### config.mk
export PLATFORM = asap7
export DESIGN_NAME = fetch_unit
export DESIGN_NICKNAME = d
export VERILOG_FILES = /design/src/rtl/fetch_unit.sv
export SDC_FILE = /design/constraint.sdc
export NUM_CORES = 1
export LEC_CHECK = 0
export CORE_MARGIN = 1
export CORE_UTILIZATION = 40
export CORNER = TC
export DETAILED_ROUTE_END_ITERATION = 16
export DONT_BUFFER_PORTS = 1
export PLACE_DENSITY = 0.6
export SLEW_MARGIN = 0
export SYNTH_ARGS = -nofsm -noshare
export SYNTH_HDL_FRONTEND = slang
export SYNTH_SLANG_ARGS = --single-unit
### constraint.sdc
# times in ps, capacitances in fF
create_clock -name clk_i -period 670 [get_ports clk_i]
set_input_delay 33.5 -clock clk_i [delete_from_list [all_inputs] [get_ports clk_i]]
set_output_delay 33.5 -clock clk_i [all_outputs]
set_load 0.5 [all_outputs]
### src/rtl/fetch_unit.sv
// Instruction-fetch stage: PC register, single-outstanding imem handshake,
// one-entry skid buffer for responses that arrive under hold, and the IF/DEC register.
module fetch_unit #(
  parameter logic [31:0] RESET_PC  = 32'h0000_0000,
  parameter logic [31:0] NOP_INSTR = 32'h0000_0013
) (
  input  logic        clk_i,
  input  logic        rst_i,
  input  logic        flush_i,
  input  logic        hold_i,
  input  logic        bypass_i,
  input  logic        branch_i,
  input  logic [31:0] PCnext_i,
  input  logic [31:0] PCcurrent_i,
  output logic        imemReq_o,
  output logic [31:0] imemAddr_o,
  input  logic        imemGnt_i,
  input  logic        imemRvalid_i,
  input  logic [31:0] imemRdata_i,
  output logic [31:0] PCIF_o,
  output logic [31:0] instrDEC_o,
  output logic        validDEC_o
);

  typedef enum logic [2:0] {
    S_IDLE,
    S_REQ,
    S_WAIT,
    S_HELD,
    S_DISCARD
  } state_e;

  state_e      state_q, state_d;
  logic [31:0] pc_q, pc_d;
  logic [31:0] pcif_q, pcif_d;
  logic [31:0] instr_q, instr_d;
  logic        valid_q, valid_d;
  logic [31:0] skid_q, skid_d;

  logic        redirect;
  logic [31:0] target;
  logic [31:0] pc_inc;
  logic        load_word;
  logic [31:0] load_data;

  always_comb begin
    redirect  = flush_i | branch_i | bypass_i;
    target    = bypass_i ? {PCnext_i[31:1], 1'b0}
              : (branch_i ? PCcurrent_i + PCnext_i : PCnext_i);
    pc_inc    = pc_q + 32'd4;
    state_d   = state_q;
    pc_d      = pc_q;
    skid_d    = skid_q;
    load_word = 1'b0;
    load_data = imemRdata_i;

    case (state_q)
      S_IDLE: state_d = S_REQ;
      S_REQ: begin
        if (redirect) begin
          pc_d    = target;
          state_d = imemGnt_i ? S_DISCARD : S_REQ;
        end else if (imemGnt_i) begin
          state_d = S_WAIT;
        end
      end
      S_WAIT: begin
        if (redirect) begin
          pc_d    = target;
          state_d = imemRvalid_i ? S_REQ : S_DISCARD;
        end else if (imemRvalid_i) begin
          if (hold_i) begin
            skid_d  = imemRdata_i;
            state_d = S_HELD;
          end else begin
            load_word = 1'b1;
            pc_d      = pc_inc;
            state_d   = S_REQ;
          end
        end
      end
      S_HELD: begin
        if (redirect) begin
          skid_d  = NOP_INSTR;
          pc_d    = target;
          state_d = S_REQ;
        end else if (!hold_i) begin
          load_word = 1'b1;
          load_data = skid_q;
          skid_d    = NOP_INSTR;
          pc_d      = pc_inc;
          state_d   = S_REQ;
        end
      end
      S_DISCARD: begin
        // A redirect here retargets the PC; the stale response still has to be
        // drained before a new request can go out.
        if (redirect) pc_d = target;
        if (imemRvalid_i) state_d = S_REQ;
      end
      default: state_d = S_IDLE;
    endcase
  end

  always_comb begin
    pcif_d  = pcif_q;
    instr_d = instr_q;
    valid_d = valid_q;
    if (redirect) begin
      instr_d = NOP_INSTR;
      valid_d = 1'b0;
    end else if (!hold_i) begin
      if (load_word) begin
        pcif_d  = pc_q;
        instr_d = load_data;
        valid_d = 1'b1;
      end else begin
        instr_d = NOP_INSTR;
        valid_d = 1'b0;
      end
    end
  end

  always_ff @(posedge clk_i or posedge rst_i) begin
    if (rst_i) begin
      state_q <= S_IDLE;
      pc_q    <= RESET_PC;
      pcif_q  <= RESET_PC;
      instr_q <= NOP_INSTR;
      valid_q <= 1'b0;
      skid_q  <= NOP_INSTR;
    end else begin
      state_q <= state_d;
      pc_q    <= pc_d;
      pcif_q  <= pcif_d;
      instr_q <= instr_d;
      valid_q <= valid_d;
      skid_q  <= skid_d;
    end
  end

  assign imemReq_o  = (state_q == S_REQ);
  assign imemAddr_o = pc_q;
  assign PCIF_o     = pcif_q;
  assign instrDEC_o = instr_q;
  assign validDEC_o = valid_q;

endmodule
==> impl_metrics.csv, run 1 <==
group,metric,value,unit
critical_path,worstPathArrival,554,ps
yosys,synth_top_flop_cell,"DFFASRHQNx1",
critical_path,crit_type,"reg -> reg",
power,pwr-share-clk,21.1,%
die,ios,202,
die,die_h,20.8,µm
yosys,synth.most_common_cell,"DFFASRHQNx1",
route,via_per_inst,7.18,
die,fp-row-count,69,
global_routing,grt_max_degree,89,
timing,tns,0,ps
critical_path,rrSetupSlack,181,ps
yosys,syn_area_per_cell,0.134,µm²
finish,instances_no_fill,1469,
route,ant_nets,0,
critical_path,cp_max_fo,7,
critical_path,crit_slowest_cell,"DFFASRHQNx1",
clocking,cts_post_setup_buffers_inserted,0,
yosys,yosysTopAreaCell,"DFFASRHQNx1",
global_routing,track_usage,8.97,%
yosys,ys_ff_latch,132,
finish,nFillCells,1828,
finish,drive_gt1_share,40.5,%
power,swShare,35.1,%
clocking,cts.repair.resized,0,
route,vias,10600,
route,remaining_drc_errors,0,
placement,port_buffers,0,
die,initial_utilization,40.5,%
die,core,349,µm²
finish,syn_to_final_growth,16.8,%
yosys,async_flop_share,100,%
yosys,yosys.area.top_type_share,35.4,%
timing,tightestPinTransition,244,ps
critical_path,reg2regPathDepth,10,
timing,worst_clock_skew,4.98,ps
power,p_sw,399,µW
timing,min_period,489,ps
timing,drv_slew,0,
hold_path,hold-path-endpoint,"imemAddr_o[21]",
yosys,synth_warnings,1,
clocking,numCtsBuffers,17,
global_routing,gr-total-overflow,0,
hold_path,holdCritPathClass,"in -> reg",
yosys,syn_inst,1054,
clocking,cts_buffer_depth,2,
clocking,root_buffer,"BUFx4",
status,status,"finished clean",
route,wl_per_cell,2.19,µm
die,dieWidth,20.8,µm
yosys,synthDistinctLibCells,38,
placement,gp_congestion,0.540,
route,wl,3220,µm
yosys,synth.area.top_cells,"DFFASRHQNx1 35%, OA21x2 6.9%, NAND2x1 6.1%",
timing,relSlewSlack,23.8,%
critical_path,cpLargestDelayFamily,"simple AND/OR/NAND/NOR gates",
die,dieArea,433,µm²
power,combPwrFrac,45.5,%
global_routing,grt_pass1_wl,5010,µm
clocking,htree_levels,4,
route,dr.pass1.iters,3,
power,p_seq_share,33.4,%
critical_path,start_kind,"flip-flop",
critical_path,r2r_end,"imemAddr_o[30]",
power,p_int,738,µW
timing,finalSetupViolations,0,
finish,nets,1423,
timing,max_freq,2040,MHz
timing,hold_violations,0,
critical_path,required,735,ps
timing,fin_crit_sh,73.0,%
clocking,path_clk_slew,16,ps
placement,place_inst,1281,
critical_path,r2r-start,"imemAddr_o[2]",
power,leakage,0.116,µW
yosys,netlist_top_cells_count,"132 x DFFASRHQNx1, 127 x INVx1, 98 x NAND2x1, 96 x OA21x2, 93 x AND2x2",
power,power_density,6890,nW/µm²
critical_path,critPathBufInv,2,
clocking,cts.sinks,132,
clocking,clk_latency,84,ps
critical_path,endpoint_kind,"flip-flop",
clocking,cts_tree,"built",
yosys,yosysSeqAreaShare,35.4,%
finish,num_antenna_cells,0,
hold_path,min_path_cells,4,
route,initialDrtViolationCount,270,
placement,dpl.hpwl,2370,µm
critical_path,crit_chain,"OR3x1 -> OR5x1 -> OR4x1 -> OR4x1 -> OR5x1 -> INVx1 -> AO21x1 -> AO32x1 -> OA21x2 -> BUFx2",
job,drv_cap,0,
critical_path,cpPeakStageDelay,71,ps
hold_path,hp-start,"PCnext_i[21]",
clocking,cts_hold_buffers,155,
power,ir_worst_vdd,3090,µV
timing,grt_setup_unrepaired,"no",
global_routing,grt_pass1_vias,9493,
yosys,netlist_area,141,µm²
-- sequential cells by signal, indices dropped and copies added, names as in the netlist --
name	cells
instrDEC_o	32
skid_q	32
validDEC_o	1
imemAddr_o	32
PCIF_o	32
state_q	3
-- placed cells by master (no fill, tap or decap), types with 4 or more instances in the layout --
master and n:
AND5x1 6, OR4x1 13, OAI22x1 31, OAI21x1 4, XOR2x2 47, NAND2x1 98, OR5x1 6, MAJx2 31
NOR3x1 5, XNOR2x2 29, AO221x1 6, AOI21x1 51, OA22x2 5, OR2x2 12, BUFx2 157, AO32x1 10
AND2x2 93, OR3x1 34, OA211x2 14, INVx4 5, NOR2x1 10, TIEHIx1 132, OA21x2 96, AND3x1 25
BUFx10 20, BUFx3 6, INVx1 126, AND4x1 14, AO31x2 4, DFFASRHQNx1 132, AO211x2 5, AO21x1 75
AOI22x1 4
-- worst min-delay path, stage by stage --
cell,delay [ps]
OR3x1,12
AOI21x1,8
NOR2x1,9
OA211x2,23
-- per-stage QoR --
stage               setup slack [ps]  cell area (µm²)  utilization [%]  total power [µW]  hold slack, ps
floorplan                        125              147                -               786            44.6
global placement                 212              148             42.5               834            45.7
detailed placement               205              149             42.5               842            46.2
CTS                              183              165             47.3              1140           0.390
global route                     170              165             47.3              1180           0.140
finish                           181              165             47.3              1140            4.54
-- per-layer routing --
layer / vias up / track usage, % / wire (µm)
M7: - / 0 / 0
M6: 0 / 0 / 0
M5: 0 / 2.06 / 96
M4: 105 / 3.04 / 327
M3: 595 / 17.3 / 1510
M2: 5847 / 21.6 / 1290
M1: 4004 / - / -
-- cells by family (layout without fill, tap and decap cells) --
logic type | Yosys count | count (layout) | share of synthesized area (%)
buffers and inverters | 179 | 325 | 6.61
other | 1 | 132 | 0.0309
XOR/XNOR | 76 | 76 | 8.62
AO/OA/AOI/OAI | 315 | 315 | 25.6
adder cells (fa/ha/maj) | 32 | 32 | 3.02
flip-flops | 132 | 132 | 35.4
AND/OR/NAND/NOR | 319 | 319 | 20.7
-- worst max path at each step --
stage	startpoint	to	slack, ps	cells after the start
2_1_floorplan	rst_i	instrDEC_o[0]	125	1
3_3_place_gp	imemAddr_o[3]	imemAddr_o[30]	212	9
3_5_place_dp	imemAddr_o[2]	imemAddr_o[30]	205	9
4_1_cts	imemAddr_o[2]	imemAddr_o[30]	183	10
5_1_grt	imemAddr_o[2]	imemAddr_o[30]	170	10
6_report	imemAddr_o[2]	imemAddr_o[30]	181	10
-- layout make-up --
type	count	area, µm²	share of cell area [%]
clock buffer	23	4.40	2.67
clock inverter	9	0.802	0.486
inverter	127	5.60	3.39
multi-input combinational	742	81.9	49.6
sequential	132	50.0	30.3
tap	138	4.02	2.44
tie	132	5.77	3.50
timing repair buffer	166	12.5	7.60
-- power by group through the flow --
stage | Combinational, µW | Clock [µW] | Sequential, µW
2_1_floorplan | 411 | 0 | 376
3_3_place_gp | 452 | 0 | 382
3_5_place_dp | 457 | 0 | 384
4_1_cts | 520 | 244 | 380
5_1_grt | 545 | 251 | 385
6_report | 518 | 240 | 380
No activity file was read; power rests on OpenSTA's default activity.
==> inputs of run 2 (changes only) <==
PLACE_DENSITY = 0.62   (was 0.6)
clock period = 395 ps   (was 670 ps; I/O delays follow)
==> impl_metrics.csv, run 2 (same netlist as run 1, synthesis figures left out) <==
group,metric,value,unit
route,vias,11100,
critical_path,start_kind,"flip-flop",
clocking,path_clk_slew,17,ps
placement,port_buffers,0,
die,die_h,20.8,µm
job,drv_cap,0,
global_routing,grt_pass1_vias,10400,
global_routing,grt_pass1_wl,5330,µm
finish,final_cell_mix,"247 x BUFx2, 132 x DFFASRHQNx1, 132 x TIEHIx1",
power,leakage,0.130,µW
global_routing,track_usage,9.51,%
timing,fin_crit_sh,101,%
global_routing,grt_max_degree,86,
route,remaining_drc_errors,0,
finish,nets,1548,
finish,stdcell_area,176,µm²
timing,finalSetupViolations,4,
route,dr.pass1.iters,4,
finish,num_antenna_cells,0,
global_routing,gr-total-overflow,0,
route,wl_m4,358,µm
clocking,cts_buffer_depth,2,
clocking,numCtsBuffers,17,
power,ir_worst_vdd,4740,µV
critical_path,crit_type,"reg -> reg",
finish,drive_gt1_share,45.6,%
clocking,cts_tree,"built",
timing,fin_ws,-2.49,ps
route,initialDrtViolationCount,242,
critical_path,cpLargestDelayFamily,"simple AND/OR/NAND/NOR gates",
route,via_per_inst,6.97,
timing,tightestPinTransition,260,ps
critical_path,endpoint_kind,"flip-flop",
route,routed.top_layer,"M5",
critical_path,cpPeakStageDelay,61,ps
die,initial_utilization,40.5,%
finish,multi_input_area,81.9,µm²
clocking,cts.sinks,132,
finish,nFillCells,1856,
route,ant_nets,0,
route,wl,3400,µm
timing,max_freq,2520,MHz
status,status,"complete, but fails checks",
placement,dpl.hpwl,2450,µm
placement,gp_congestion,0.546,
die,core,349,µm²
status,violations,"negative setup slack",
critical_path,crit_chain,"OR5x1 -> OR3x1 -> OR4x1 -> OR4x1 -> OR5x1 -> INVx1 -> AO21x1 -> AO32x1 -> OA21x2",
timing,worst_clock_skew,6.20,ps
timing,drv_slew,0,
clocking,htree_levels,4,
finish,syn_to_final_growth,24.3,%
die,fp-row-count,69,
die,ios,202,
finish,final-seq-area,50.0,µm²
critical_path,crit_slowest_cell,"DFFASRHQNx1",
critical_path,worstPathArrival,463,ps
critical_path,cp_max_fo,3,
die,dieArea,433,µm²
hold_path,holdCritPathClass,"in -> async",
power,power_density,11500,nW/µm²
route,wl_per_cell,2.13,µm
timing,hold_violations,0,
die,dieWidth,20.8,µm
clocking,clk_latency,85,ps
critical_path,critPathBufInv,1,
timing,relSlewSlack,18.9,%
timing,min_period,397,ps
placement,dpl_cell_area,151,µm²
critical_path,required,460,ps
route,dr_wl_m3,1660,µm
route,m2_length,1270,µm
timing,grt_setup_unrepaired,"yes",
finish,postLayoutCoreUtil,50.3,%
clocking,root_buffer,"BUFx4",
finish,layout_commonest_cell,"BUFx2",
## run 2: worst paths after layout
check / startpoint / endpoint / slack (ps) / cells after the start
worst max register to register: imemAddr_o[16] / imemAddr_o[30] / -2 / 9
worst max-delay path: imemAddr_o[16] / imemAddr_o[30] / -2 / 9
worst min register to register: instrDEC_o[3] / instrDEC_o[3] / 57 / 1
min in group clk_i: PCnext_i[3] / imemAddr_o[3] / 5 / 5
max in group asynchronous: rst_i / skid_q[23] / 325 / 5
worst min-delay path: rst_i / imemAddr_o[10] / 1 / 5
## run 2: what timing repair did
| action | 4_1_cts | 5_1_grt |
|---|---|---|
| endpoints found under the hold margin | 180 | 3 |
| setup buffers | 3 | 5 |
| endpoints found under the setup margin | 3 | 19 |
| hold buffers | 245 | 3 |
| pin swaps | 5 | 0 |
## run 2: cell type report
class / instances / share of cell area [%]
clock buffer: 21 / 2.35
clock inverter: 11 / 0.747
inverter: 127 / 3.19
multi-input combinational: 742 / 46.6
sequential: 132 / 28.5
tap: 138 / 2.29
tie: 132 / 3.29
timing repair buffer: 291 / 13.0
## run 2: metal layers
metal  global-route usage [%]  vias up
M1                          -     4254
M2                       21.4     6091
M3                       19.4      663
M4                       3.22      105
M5                       2.21        0
M6                          0        0
M7                          0        -
## run 2: worst register-to-register path: cells and delay by family (launching register included)
family	cells	stage delay, ps
flops	1	61
buf+inv	1	19
compound gates	3	64
simple gates	5	233
## run 2: stage by stage
stage	setup TNS (ps)	setup WS, ps	total power (µW)	cells	hold WS, ps
after floorplan	-74.4	-34.2	1330	1185	30.8
after global placement	-16.4	-11.0	1460	1306	31.9
after detailed placement	-20.2	-12.0	1470	1306	32.2
after CTS	0	2.35	2020	1586	0.0499
after global routing	-21.5	-7.99	2090	1594	0.532
final	-3.72	-2.49	2020	1594	1.18
## run 2: power by group
group / switching (µW) / internal (µW) / total [µW]
combinational: 450 / 530 / 980
sequential: 81.9 / 544 / 626
clock: 178 / 231 / 409
==> inputs of run 3 (changes only) <==
CORE_UTILIZATION = 50   (was 40)
PLACE_DENSITY = 0.73   (was 0.62)
REMOVE_ABC_BUFFERS = 1   (was unset)
==> impl_metrics.csv, run 3 (same netlist as run 1, synthesis figures left out) <==
group,metric,value,unit
finish,syn_to_final_growth,23.7,%
route,ant_nets,0,
die,die_h,18.8,µm
timing,fin_crit_sh,100,%
clocking,htree_levels,4,
power,leakage,0.129,µW
placement,gp_congestion,0.556,
clocking,root_buffer,"BUFx4",
route,dr.pass1.iters,4,
critical_path,worstPathArrival,472,ps
status,status,"complete, but fails checks",
global_routing,grt_util_m3,23.5,%
power,ir_worst_vdd,3890,µV
finish,layout_commonest_cell,"BUFx2",
status,violations,"negative setup slack",
clocking,clk_latency,87,ps
global_routing,grt_max_degree,85,
die,core,276,µm²
timing,grt_setup_unrepaired,"yes",
finish,final_cell_mix,"237 x BUFx2, 132 x DFFASRHQNx1, 132 x TIEHIx1",
placement,dpl.hpwl,2340,µm
timing,min_period,396,ps
die,initial_utilization,51.3,%
global_routing,busiest_layer,"M2",
clocking,cts.sinks,132,
route,wl_per_cell,2.11,µm
critical_path,cp_max_fo,5,
die,fp-row-count,61,
global_routing,m2_usage,24.9,%
global_routing,grtUsagem4,3.86,%
timing,drv_slew,0,
job,drv_cap,0,
timing,relSlewSlack,46.4,%
global_routing,track_usage,11.3,%
hold_path,holdCritPathClass,"in -> reg",
clocking,cts_tree,"built",
clocking,numCtsBuffers,17,
critical_path,endpoint_kind,"flip-flop",
timing,tightestPinTransition,171,ps
critical_path,start_kind,"flip-flop",
power,power_density,11500,nW/µm²
timing,max_freq,2530,MHz
placement,port_buffers,0,
die,dieArea,354,µm²
route,remaining_drc_errors,0,
timing,tns,-0.933,ps
timing,worst_clock_skew,7.17,ps
die,dieWidth,18.8,µm
route,wl,3320,µm
finish,nets,1546,
route,via_per_inst,7.19,
timing,finalSetupViolations,1,
global_routing,grt_pass1_vias,10400,
route,vias,11300,
route,initialDrtViolationCount,313,
timing,fin_ws,-0.933,ps
timing,hold_slack,3.21,ps
clocking,cts_buffer_depth,2,
critical_path,crit_type,"reg -> reg",
timing,hold_violations,0,
critical_path,required,471,ps
finish,drive_gt1_share,45.7,%
die,ios,202,
power,p_total,2020,µW
finish,num_antenna_cells,0,
clocking,path_clk_slew,15,ps
global_routing,grt_pass1_wl,5250,µm
global_routing,gr-total-overflow,0,
## run 3: changes by cell type in the layout (fill, tap and decap cells not counted), moves of 2 or more
| cell | delta |
|---|---|
| INVx1 | -2 |
| BUFx2 | -10 |
| INVx4 | +2 |
| INVx2 | +2 |
| BUFx6f | +3 |
| BUFx3 | +7 |
| INVx6 | -2 |
## run 3: routing by layer
layer  part of all wire [%]  wire length (µm)
M2                       35              1150
M4                       12               411
M6                        0                 0
M5                      3.2               107
M7                        0                 0
M3                       50              1650
## run 3: what timing repair did
item / in CTS / in global routing
setup endpoints to repair: 5 / 7
pin swaps: 13 / 10
endpoints found under the hold margin: 183 / 3
hold buffers: 235 / 4
setup buffers: 5 / 6
## run 3: path summary, 6_finish.rpt
check / startpoint / endpoint / slack, ps / cells after the start
worst min-delay path: hold_i / instrDEC_o[22] / 3 / 3
worst max register to register: imemAddr_o[3] / imemAddr_o[16] / -0.9 / 9
worst max-delay path: imemAddr_o[3] / imemAddr_o[16] / -0.9 / 9
max in group asynchronous: rst_i / instrDEC_o[13] / 307 / 6
worst min register to register: validDEC_o / validDEC_o / 56 / 1
min in group asynchronous: rst_i / imemAddr_o[14] / 11 / 6
## run 3: layout make-up
class / instances / area, µm²
Fill cell: 1420 / 101
Multi-Input combinational cell: 742 / 81.9
Sequential cell: 132 / 50.0
Timing Repair Buffer: 289 / 22.6
Tie cell: 132 / 5.77
Inverter: 127 / 5.63
Clock buffer: 20 / 3.95
Tap cell: 122 / 3.56
Clock inverter: 12 / 1.36
## run 3: per-stage QoR
stage                     cells  utilization [%]  setup WS (ps)  area [µm²]
final                      1576             63.4         -0.933         175
after global placement     1295             54.8          -24.7         151
after global routing       1576             63.4          -10.0         175
after detailed placement   1295             54.8          -26.9         151
after floorplan            1133                -           -344         143
after CTS                  1567             63.1          -9.23         174
## run 3: power breakdown
group	switching [µW]	total [µW]	internal, µW
clock network	178	401	223
registers	83.9	628	544
logic	451	989	538
## run 3: worst max-delay path, stage by stage (launching register included)
cell	delay [ps]
DFFASRHQNx1	61
OR3x1	35
OR5x1	50
BUFx3	24
OR2x2	25
OR3x1	41
OR3x1	38
OR3x1	37
OR4x1	39
OA211x2	36
